--- src/rtl/fetch_controller.sv ---
// fetch_controller: owns the byte PC, drives a combinational instruction memory
// and hands fetched words to decode through a 2-entry {pc, instr} buffer.
// Handles branch redirects, halt/drain and fetch faults (misaligned or out of range).
module fetch_controller #(
  parameter logic [63:0] PC_RESET   = 64'h0,
  parameter int          IMEM_WORDS = 1024
) (
  input  logic        clk,
  input  logic        reset,
  output logic [63:0] imem_addr,
  input  logic [31:0] imem_instr,
  input  logic        redirect_valid,
  input  logic [63:0] redirect_pc,
  input  logic        halt,
  output logic        out_valid,
  input  logic        out_ready,
  output logic [31:0] out_instr,
  output logic [63:0] out_pc,
  output logic        fetch_fault,
  output logic [63:0] pc
);

  typedef enum logic [1:0] {
    RUN   = 2'd0,
    HALT  = 2'd1,
    FAULT = 2'd2
  } state_t;

  localparam logic [61:0] WORDS = 62'(IMEM_WORDS);

  state_t      state;
  logic [1:0]  count;
  logic [63:0] tail_pc;
  logic [31:0] tail_instr;

  logic pop;
  logic room;
  logic issue;
  logic fetch;
  logic overrun;
  logic pc_in_range;
  logic target_ok;

  assign imem_addr   = {2'b00, pc[63:2]};
  assign out_valid   = (count != 2'd0);
  assign pop         = out_valid & out_ready;
  assign pc_in_range = (pc[63:2] < WORDS);
  assign target_ok   = (redirect_pc[1:0] == 2'b00) && (redirect_pc[63:2] < WORDS);
  // A slot is available if the buffer is not full or the head leaves this cycle.
  assign room        = (count != 2'd2) | pop;
  // HALT with halt released behaves like RUN so fetch resumes the same cycle.
  assign issue       = (state != FAULT) & ~halt & ~redirect_valid & room;
  assign fetch       = issue & pc_in_range;
  assign overrun     = issue & ~pc_in_range;

  // Control FSM: PC sequencing, redirect handling and the registered fault flag.
  always_ff @(posedge clk or posedge reset) begin
    if (reset) begin
      state       <= RUN;
      pc          <= PC_RESET;
      fetch_fault <= 1'b0;
    end else if (redirect_valid) begin
      pc <= redirect_pc;
      if (!target_ok) begin
        state       <= FAULT;
        fetch_fault <= 1'b1;
      end else begin
        state       <= halt ? HALT : RUN;
        fetch_fault <= 1'b0;
      end
    end else if (state != FAULT) begin
      if (halt) begin
        state <= HALT;
      end else if (overrun) begin
        state       <= FAULT;
        fetch_fault <= 1'b1;
      end else begin
        state <= RUN;
        if (fetch) pc <= pc + 64'd4;
      end
    end
  end

  // Two-entry buffer: the head registers drive out_* directly, tail holds the second word.
  always_ff @(posedge clk or posedge reset) begin
    if (reset) begin
      count      <= 2'd0;
      out_pc     <= 64'd0;
      out_instr  <= 32'd0;
      tail_pc    <= 64'd0;
      tail_instr <= 32'd0;
    end else if (redirect_valid) begin
      count <= 2'd0;
    end else begin
      case ({fetch, pop})
        2'b11: begin
          if (count == 2'd2) begin
            out_pc     <= tail_pc;
            out_instr  <= tail_instr;
            tail_pc    <= pc;
            tail_instr <= imem_instr;
          end else begin
            out_pc    <= pc;
            out_instr <= imem_instr;
          end
        end
        2'b10: begin
          if (count == 2'd0) begin
            out_pc    <= pc;
            out_instr <= imem_instr;
          end else begin
            tail_pc    <= pc;
            tail_instr <= imem_instr;
          end
          count <= count + 2'd1;
        end
        2'b01: begin
          out_pc    <= tail_pc;
          out_instr <= tail_instr;
          count     <= count - 2'd1;
        end
        default: ;
      endcase
    end
  end

endmodule

--- config.mk ---
export PLATFORM = ihp-sg13g2
export DESIGN_NAME = fetch_controller
export DESIGN_NICKNAME = d
export VERILOG_FILES = /design/src/rtl/fetch_controller.sv
export SDC_FILE = /design/constraint.sdc
export NUM_CORES = 1
export LEC_CHECK = 0
export BUFFER_PORTS_ARGS = -buffer_cell sg13g2_buf_2
export CELL_PAD_IN_SITES_DETAIL_PLACEMENT = 1
export CELL_PAD_IN_SITES_GLOBAL_PLACEMENT = 2
export CORE_MARGIN = 20
export CORE_UTILIZATION = 33
export CTS_CLUSTER_SIZE = 6
export DETAILED_ROUTE_END_ITERATION = 10
export PLACE_DENSITY = 0.78
export SLEW_MARGIN = 20
export SYNTH_ARGS = -nofsm -noshare
export SYNTH_HDL_FRONTEND = slang
export SYNTH_SLANG_ARGS = --single-unit
export TNS_END_PERCENT = 50
--- constraint.sdc ---
create_clock -name clk -period 4.7 [get_ports clk]
set_clock_uncertainty 0.05 [all_clocks]
set_input_delay 0.235 -clock clk [delete_from_list [all_inputs] [get_ports clk]]
set_output_delay 0.235 -clock clk [all_outputs]
set_load 0.02 [all_outputs]
==> flow_metrics.env, run 1 <==
export IMPL_drive_gt1_frac=0.253
export IMPL_ios=327
export IMPL_drt_initial_drc_count=411
export IMPL_final_antenna_net_count=0
export IMPL_area_growth_pct=22.1
export IMPL_ys_seq_area_frac=0.562
export IMPL_final_common_cell="buf_2"
export IMPL_worstHoldStart="redirect_pc[11]"
export IMPL_critPathLaunch="pc[14]"
export IMPL_port_buffers=324
export IMPL_max_vdd_ir_drop_mv=4.94
export IMPL_fin_crit_sh=0.588
export IMPL_pwr_density_cell_nw_per_um2=208
export IMPL_cts_inserted_buffers=53
export IMPL_worstPathRequired_ns=4.85
export IMPL_min_period_ns=2.76
export IMPL_ys_warn_count=1
export IMPL_post_route_util=0.412
export IMPL_final_cell_mix="buf_2 (326), dfrbpq_1 (261), mux2_1 (194), buf_1 (153), and2_1 (135)"
export IMPL_crit_path_start_kind="register"
export IMPL_rr_startpoint="pc[14]"
export IMPL_dieArea_um2=91500
export IMPL_place_area_um2=25300
export IMPL_cts_tree="done"
export IMPL_start_util=0.338
export IMPL_hold_viol=0
export IMPL_die_y_um=303
export IMPL_criticalPathCategory="register to register"
export IMPL_gp_congestion=0.580
export IMPL_p_leak_nw=2540
export IMPL_cts_clk_slew_worst_paths_ns=0.02
export IMPL_n_tap_cell=0
export IMPL_grt_pass1_wl_um=83900
export IMPL_ys_ff_latch=261
export IMPL_cts_root_buf="buf_8"
export IMPL_grt_ovfl_total=0
export IMPL_drv_fanout=0
export IMPL_nFillCells=4487
export IMPL_synth_flop_cell="dfrbpq_1"
export IMPL_synthCells=1161
export IMPL_drv_cap=0
export IMPL_postCtsResizedCells=0
export IMPL_cts_setup_buffers=0
export IMPL_die_width_um=303
export IMPL_relSlewSlack=0.720
export IMPL_num_vias=9631
export IMPL_cts_hold_fix_buffers=0
export IMPL_tightest_slew_ns=0.702
export IMPL_postSynthAreaPerCell_um2=19.6
export IMPL_post_drt_wl_per_cell_um=36.7
export IMPL_end_kind="register"
export IMPL_cts_sinks=261
export IMPL_htreeDepth=3
export IMPL_grt_pass1_vias=10700
export IMPL_row_count=68
export IMPL_setup_ws_ns=1.94
export IMPL_cp_arrival_ns=2.92
export IMPL_multi_input_comb_area_um2=8120
export IMPL_dpl_worst_slack_ns=1.81
export IMPL_critPathMaxFanout=8
export IMPL_final_net_count=1644
export IMPL_vias_per_cell=6.23
export IMPL_syn_area_um2=22700
export IMPL_hold_class="primary input to register"
export IMPL_grt_usage=0.0790
export IMPL_seqCellArea_um2=12800
export IMPL_finalSetupViolCount=0
export IMPL_fmax_mhz=362
export IMPL_core_area_um2=67400
export IMPL_dp_hpwl_um=45200
export IMPL_drc=0
export IMPL_finalPower_mw=5.78
export IMPL_status="finished clean"
export IMPL_diodes=0
export IMPL_rsz0062_at_grt="no"
export IMPL_clk_latency_ns=0.32
export IMPL_synth_cell_types=29
export IMPL_drt_first_pass_iters=4
export IMPL_setup_tns_ns=0
export IMPL_grt_max_degree=9
export IMPL_clockBufferDepth=3
export IMPL_final_cell_area_um2=27800
export IMPL_antenna_found_initial=0
export IMPL_drv_slew=0
export IMPL_wl_um=56700
## final cells by class
type                       count  area share
clock buffer                  58      0.0869
inverter                      65      0.0128
multi-input combinational    680       0.292
sequential                   261       0.460
tie                            2    0.000523
timing repair buffer         480       0.147
## per-stage QoR
stage	instances	hold slack [ns]
2_1_floorplan	1162	0.204
3_3_place_gp	1487	0.214
3_5_place_dp	1487	0.214
4_1_cts	1545	0.00507
5_1_grt	1546	0.00999
6_report	1546	0.0353
## cells by family (layout without fill, tap and decap cells)
group                     Yosys count  count (layout)  share of synthesized area
xor gates and xnor gates            3               3                    0.00191
other                               1               2                   0.000319
AOI/OAI and AO/OA                 172             172                     0.0729
DFF                               261             261                      0.562
buffers and inverters             219             603                     0.0803
and+or+nand+nor                   311             311                      0.128
muxes                             194             194                      0.155
## critical path, stage by stage, from the launching register on
cell and delay, ns:
dfrbpq_1 0.21, nor4_1 0.26, nand4_1 0.24, nor4_2 0.34, nand3_1 0.15, a21oi_1 0.57, buf_1 0.33, buf_1 0.27
mux2_1 0.21
## power breakdown
group          switching (mW)  internal [mW]  total, mW
sequential             0.0422           3.05       3.10
clock                   0.742           1.63       2.37
combinational           0.189          0.129      0.317
total                   0.972           4.81       5.78
## sequential cells by signal (all words and copies together), names as in the netlist
name,flops
tail_instr,32
count,2
pc,64
fetch_fault,1
out_pc,64
tail_pc,64
out_instr,32
state,2
## per-layer routing
metal | wire length (µm) | global-route usage | vias up
Metal5 | 0 | 0 | -
Metal3 | 26200 | 0.132 | 88
Metal1 | - | - | 4938
Metal4 | 584 | 0.0000462 | 0
Metal2 | 29900 | 0.190 | 4605
## cells in the mapped netlist (2+ instances only)
cell	instances	area (µm²)
mux2_1	194	3520
nor3_1	2	18.1
xnor2_1	3	43.5
or4_1	2	29.0
nand3_1	93	844
nor2b_1	3	27.2
a22oi_1	52	564
inv_1	65	354
nor4_1	25	272
buf_2	18	163
nor4_2	4	87.1
a21oi_1	63	572
and2_1	135	1220
nand2_1	11	79.8
o21ai_1	56	508
nor2_1	20	145
or3_1	2	25.4
nand4_1	6	65.3
buf_8	14	330
dfrbpq_1	261	12800
or2_1	4	36.3
buf_1	109	791
buf_4	13	189
## path summary, 6_finish.rpt
kind | endpoint | slack [ns] | depth (start not counted)
hold / removal | pc[11] | 0.04 | 3
hold reg to reg | tail_pc[20] | 0.22 | 1
setup reg to reg | out_instr[12] | 1.94 | 8
setup / recovery | out_instr[12] | 1.94 | 8
max in group asynchronous | out_instr[23] | 3.12 | 7
min in group asynchronous | tail_pc[60] | 0.14 | 2
Power figures use the tool's default switching activity.
==> run 2, diff against run 1 <==
Clock period 4.7 ns to 2.5 ns, I/O delays scaled along.
==> flow_metrics.env, run 2 (synthesis results as in run 1) <==
export IMPL_status="finished clean"
export IMPL_diodes=0
export IMPL_die_width_um=303
export IMPL_htreeDepth=3
export IMPL_cp_arrival_ns=2.45
export IMPL_area_growth_pct=30.2
export IMPL_p_clk_frac=0.406
export IMPL_power_switching_mw=1.87
export IMPL_min_period_ns=2.30
export IMPL_num_vias=10300
export IMPL_finalPower_mw=11.0
export IMPL_fin_crit_sh=0.920
export IMPL_pwr_density_cell_nw_per_um2=371
export IMPL_relSlewSlack=0.847
export IMPL_gp_congestion=0.576
export IMPL_grt_pass1_vias=11400
export IMPL_seqPwrFrac=0.530
export IMPL_power_share_combinational=0.064
export IMPL_tightest_slew_ns=0.385
export IMPL_grt_ovfl_total=0
export IMPL_end_kind="register"
export IMPL_grt_usage=0.0842
export IMPL_max_vdd_ir_drop_mv=3.54
export IMPL_drive_gt1_frac=0.242
export IMPL_drt_initial_drc_count=447
export IMPL_cts_clk_slew_worst_paths_ns=0.02
export IMPL_grt_max_degree=9
export IMPL_antenna_found_initial=0
export IMPL_hold_class="primary input to register"
export IMPL_drv_cap=0
export IMPL_die_y_um=303
export IMPL_switching_share=0.170
export IMPL_intPower_mw=9.13
export IMPL_grt_pass1_wl_um=89600
export IMPL_critPathMaxFanout=8
export IMPL_criticalPathCategory="register to register"
export IMPL_vias_per_cell=6.17
export IMPL_nFillCells=4377
export IMPL_start_util=0.338
export IMPL_cts_root_buf="buf_8"
export IMPL_n_tap_cell=0
export IMPL_port_buffers=324
export IMPL_dieArea_um2=91500
export IMPL_metal4_length_um=974
export IMPL_row_count=68
export IMPL_p_leak_nw=2450
export IMPL_worstPathRequired_ns=2.65
export IMPL_final_antenna_net_count=0
export IMPL_hold_slack_ns=0.0494
export IMPL_cts_sinks=261
export IMPL_drt_first_pass_iters=4
export IMPL_clk_latency_ns=0.33
export IMPL_final_net_count=1766
export IMPL_ios=327
export IMPL_finalSetupViolCount=0
export IMPL_clockBufferDepth=3
export IMPL_metal2_length_um=32600
export IMPL_drc=0
export IMPL_core_area_um2=67400
export IMPL_rsz0062_at_grt="no"
export IMPL_dp_hpwl_um=45600
export IMPL_wl_metal3_um=26500
export IMPL_post_drt_wl_per_cell_um=36.0
export IMPL_reg_top3="out_pc x64, pc x64, tail_pc x64"
export IMPL_drv_fanout=0
export IMPL_crit_path_start_kind="register"
export IMPL_wl_um=60000
export IMPL_final_common_cell="buf_2"
export IMPL_setup_tns_ns=0
export IMPL_hold_viol=0
export IMPL_cts_inserted_buffers=53
export IMPL_cts_tree="done"
export IMPL_drv_slew=0
export IMPL_final_cell_mix="buf_2 (333), dfrbpq_1 (261), mux2_1 (194), buf_1 (167), and2_1 (135)"
export IMPL_fmax_mhz=435
==> run 2: cell types whose count changed in the layout (fill, tap and decap cells not counted), sizes merged <==
cell and change:
dlygate4sd3 +96, buf +26
==> run 2: cell type report <==
class | instances | area [µm²] | area share
sequential | 261 | 12800 | 0.432
multi-input combinational | 680 | 8140 | 0.275
timing repair buffer | 602 | 5910 | 0.199
clock buffer | 58 | 2410 | 0.0815
inverter | 65 | 359 | 0.0121
tie | 2 | 14.5 | 0.000490
==> run 2: timing repair <==
action,CTS,global route
setup buffers,0,1
hold buffers,97,0
resized for setup,0,2
endpoints found under the setup margin,0,25
endpoints found under the hold margin,97,0
==> run 2: per-layer routing <==
layer,part of all wire,global-route usage,up-vias
Metal1,-,-,5179
Metal2,0.54,0.208,4956
Metal3,0.44,0.136,154
Metal4,0.016,0.000185,0
Metal5,0,0,-
==> run 2: stage by stage <==
stage          cells   util  cell area, µm²  setup slack, ns
3_5_place_dp    1512  0.380           25600           0.0283
6_report        1668  0.440           29600            0.200
3_3_place_gp    1511  0.380           25600            0.177
5_1_grt         1668  0.440           29600           0.0407
2_1_floorplan   1162      -           22800            0.934
4_1_cts         1667  0.439           29600           0.0111
==> run 2: worst paths after layout <==
check / startpoint / end / slack [ns] / cells after the start
worst min-delay path: out_ready / count[1] / 0.05 / 4
worst max-delay path: pc[45] / out_pc[48] / 0.20 / 10
min in group asynchronous: reset / pc[12] / 0.11 / 3
worst max register to register: pc[45] / out_pc[48] / 0.20 / 10
max in group asynchronous: reset / out_pc[35] / 1.49 / 6
worst min register to register: tail_pc[61] / tail_pc[61] / 0.22 / 1
==> run 2: critical path: stages, from the launching register on <==
cell and delay [ns]:
dfrbpq_1 0.22, nor4_1 0.27, nand4_1 0.21, nor4_2 0.21, nand3_1 0.11, a21oi_1 0.21
buf_8 0.15, buf_2 0.09, buf_1 0.21, buf_1 0.24, mux2_1 0.22
==> run 2: power by group through the flow <==
stage               Combinational, mW  Sequential, mW  Clock [mW]
CTS                             0.703            5.82        4.50
finish                          0.708            5.82        4.46
global route                    0.755            5.83        4.66
detailed placement              0.604            5.86           0
floorplan                       0.281            5.89           0
global placement                0.608            5.85           0
==> run 3, diff against run 2 <==
Settings changed: BUFFER_PORTS_ARGS -buffer_cell sg13g2_buf_2 to not set, CORE_UTILIZATION 33 to 45, DONT_BUFFER_PORTS set to 1, PLACE_DENSITY 0.78 to 0.87.
Clock period 2.5 ns to 2.9 ns, I/O delays scaled along.
==> flow_metrics.env, run 3 (synthesis results as in run 1) <==
export IMPL_cts_tree="done"
export IMPL_critPathMaxFanout=8
export IMPL_grt_pass1_wl_um=82300
export IMPL_tightest_slew_ns=0.517
export IMPL_start_util=0.462
export IMPL_worstPathRequired_ns=3.04
export IMPL_seqPwrFrac=0.552
export IMPL_switching_share=0.165
export IMPL_die_y_um=265
export IMPL_drt_initial_drc_count=628
export IMPL_final_cell_mix="dfrbpq_1 (261), mux2_1 (194), buf_1 (162), and2_1 (135), dlygate4sd3_1 (109)"
export IMPL_diodes=0
export IMPL_slowest_delay_ns=0.31
export IMPL_drv_fanout=0
export IMPL_cts_clk_slew_worst_paths_ns=0.02
export IMPL_criticalPathCategory="register to register"
export IMPL_setup_ws_ns=0.469
export IMPL_min_period_ns=2.43
export IMPL_p_leak_nw=1500
export IMPL_drive_gt1_frac=0.0522
export IMPL_grt_pass1_vias=9965
export IMPL_final_net_count=1440
export IMPL_cts_inserted_buffers=53
export IMPL_drv_slew=0
export IMPL_row_count=58
export IMPL_rsz0062_at_grt="no"
export IMPL_n_tap_cell=0
export IMPL_final_antenna_net_count=0
export IMPL_dieArea_um2=70100
export IMPL_cp_slowest_cell="or4_1"
export IMPL_max_vdd_ir_drop_mv=5.50
export IMPL_grt_ovfl_total=0
export IMPL_crit_path_start_kind="register"
export IMPL_port_buffers=0
export IMPL_finalPower_mw=9.30
export IMPL_dpl_worst_slack_ns=0.469
export IMPL_ios=327
export IMPL_grt_usage=0.103
export IMPL_area_growth_pct=17.5
export IMPL_grt_max_degree=70
export IMPL_relSlewSlack=0.794
export IMPL_hold_class="primary input to register"
export IMPL_htreeDepth=3
export IMPL_intPower_mw=7.76
export IMPL_postCtsResizedCells=0
export IMPL_core_area_um2=49300
export IMPL_p_clk_frac=0.412
export IMPL_cp_common_cell="buf_1"
export IMPL_cp_top_family="simple AND/OR/NAND/NOR gates"
export IMPL_clk_latency_ns=0.32
export IMPL_pwr_density_cell_nw_per_um2=348
export IMPL_gp_congestion=0.586
export IMPL_cp_arrival_ns=2.57
export IMPL_num_vias=9446
export IMPL_drt_first_pass_iters=5
export IMPL_path_cells="nor4_1 > nand3_1 > or4_1 > o21ai_1 > buf_8 > buf_1 > buf_1 > buf_1 > a21oi_1 > mux2_1"
export IMPL_clockBufferDepth=3
export IMPL_fin_crit_sh=0.838
export IMPL_setup_tns_ns=0
export IMPL_power_switching_mw=1.54
export IMPL_wl_um=56200
export IMPL_final_common_cell="dfrbpq_1"
export IMPL_dp_hpwl_um=39200
export IMPL_cts_sinks=261
export IMPL_post_drt_wl_per_cell_um=41.9
export IMPL_status="finished clean"
export IMPL_cts_root_buf="buf_8"
export IMPL_antenna_found_initial=0
export IMPL_drc=0
export IMPL_fmax_mhz=411
export IMPL_vias_per_cell=7.04
export IMPL_end_kind="register"
export IMPL_die_width_um=265
export IMPL_hold_viol=0
export IMPL_nFillCells=2930
export IMPL_drv_cap=0
export IMPL_reg_top3="out_pc x64, pc x64, tail_pc x64"
export IMPL_power_share_combinational=0.036
export IMPL_finalSetupViolCount=0
export IMPL_crit_buf_inv=4
==> run 3: cell types whose count changed in the layout (fill, tap and decap cells not counted), sizes merged <==
cell	delta
buf	-338
dlygate4sd3	+12
==> run 3: what timing repair did <==
item | CTS | global route
hold buffers | 109 | 0
setup buffers | 0 | 0
hold endpoints to repair | 100 | 0
endpoints found under the setup margin | 0 | 0
==> run 3: tightest hold or removal path, stage by stage <==
cell and delay, ns:
nor2b_1 0.04, or2_1 0.11, xnor2_1 0.07, nor2_1 0.03
==> run 3: worst paths after layout <==
| check | start | to | slack [ns] | depth (start not counted) |
|---|---|---|---|---|
| worst max-delay path | pc[53] | out_pc[53] | 0.47 | 10 |
| max in group asynchronous | reset | out_pc[1] | 1.41 | 6 |
| worst min-delay path | out_ready | count[0] | 0.06 | 4 |
| worst max register to register | pc[53] | out_pc[53] | 0.47 | 10 |
| worst min register to register | tail_pc[33] | tail_pc[33] | 0.22 | 1 |
| min in group asynchronous | reset | out_pc[47] | 0.35 | 2 |
==> run 3: cell type report <==
type / count / area [µm²] / area share
inverters: 65 / 356 / 0.0133
tie cells: 2 / 14.5 / 0.000543
clock buffers: 58 / 2410 / 0.0903
multi-input cells: 680 / 8120 / 0.304
repair buffers: 276 / 3030 / 0.113
flip-flops and latches: 261 / 12800 / 0.478
==> run 3: power by group through the flow <==
stage               Sequential (mW)  Combinational, mW  Clock [mW]
CTS                            5.13              0.333        3.85
finish                         5.13              0.332        3.84
detailed placement             5.17              0.204           0
global route                   5.14              0.357        4.00
floorplan                      5.10              0.242           0
global placement               5.17              0.198           0
==> run 3: per-layer routing <==
layer,routed length (µm),GRT usage,vias up
Metal3,24700,0.159,229
Metal1,-,-,4533
Metal2,29700,0.259,4682
Metal4,1810,0.00526,2
Metal5,5,0,-
==> run 3: metrics by stage <==
stage          cells  hold slack, ns  area [µm²]   util
2_1_floorplan   1162           0.184       22800      -
3_3_place_gp    1163           0.188       22400  0.456
3_5_place_dp    1163           0.192       22400  0.456
4_1_cts         1330          0.0469       26600  0.541
5_1_grt         1342          0.0747       26700  0.543
6_report        1342          0.0610       26700  0.543
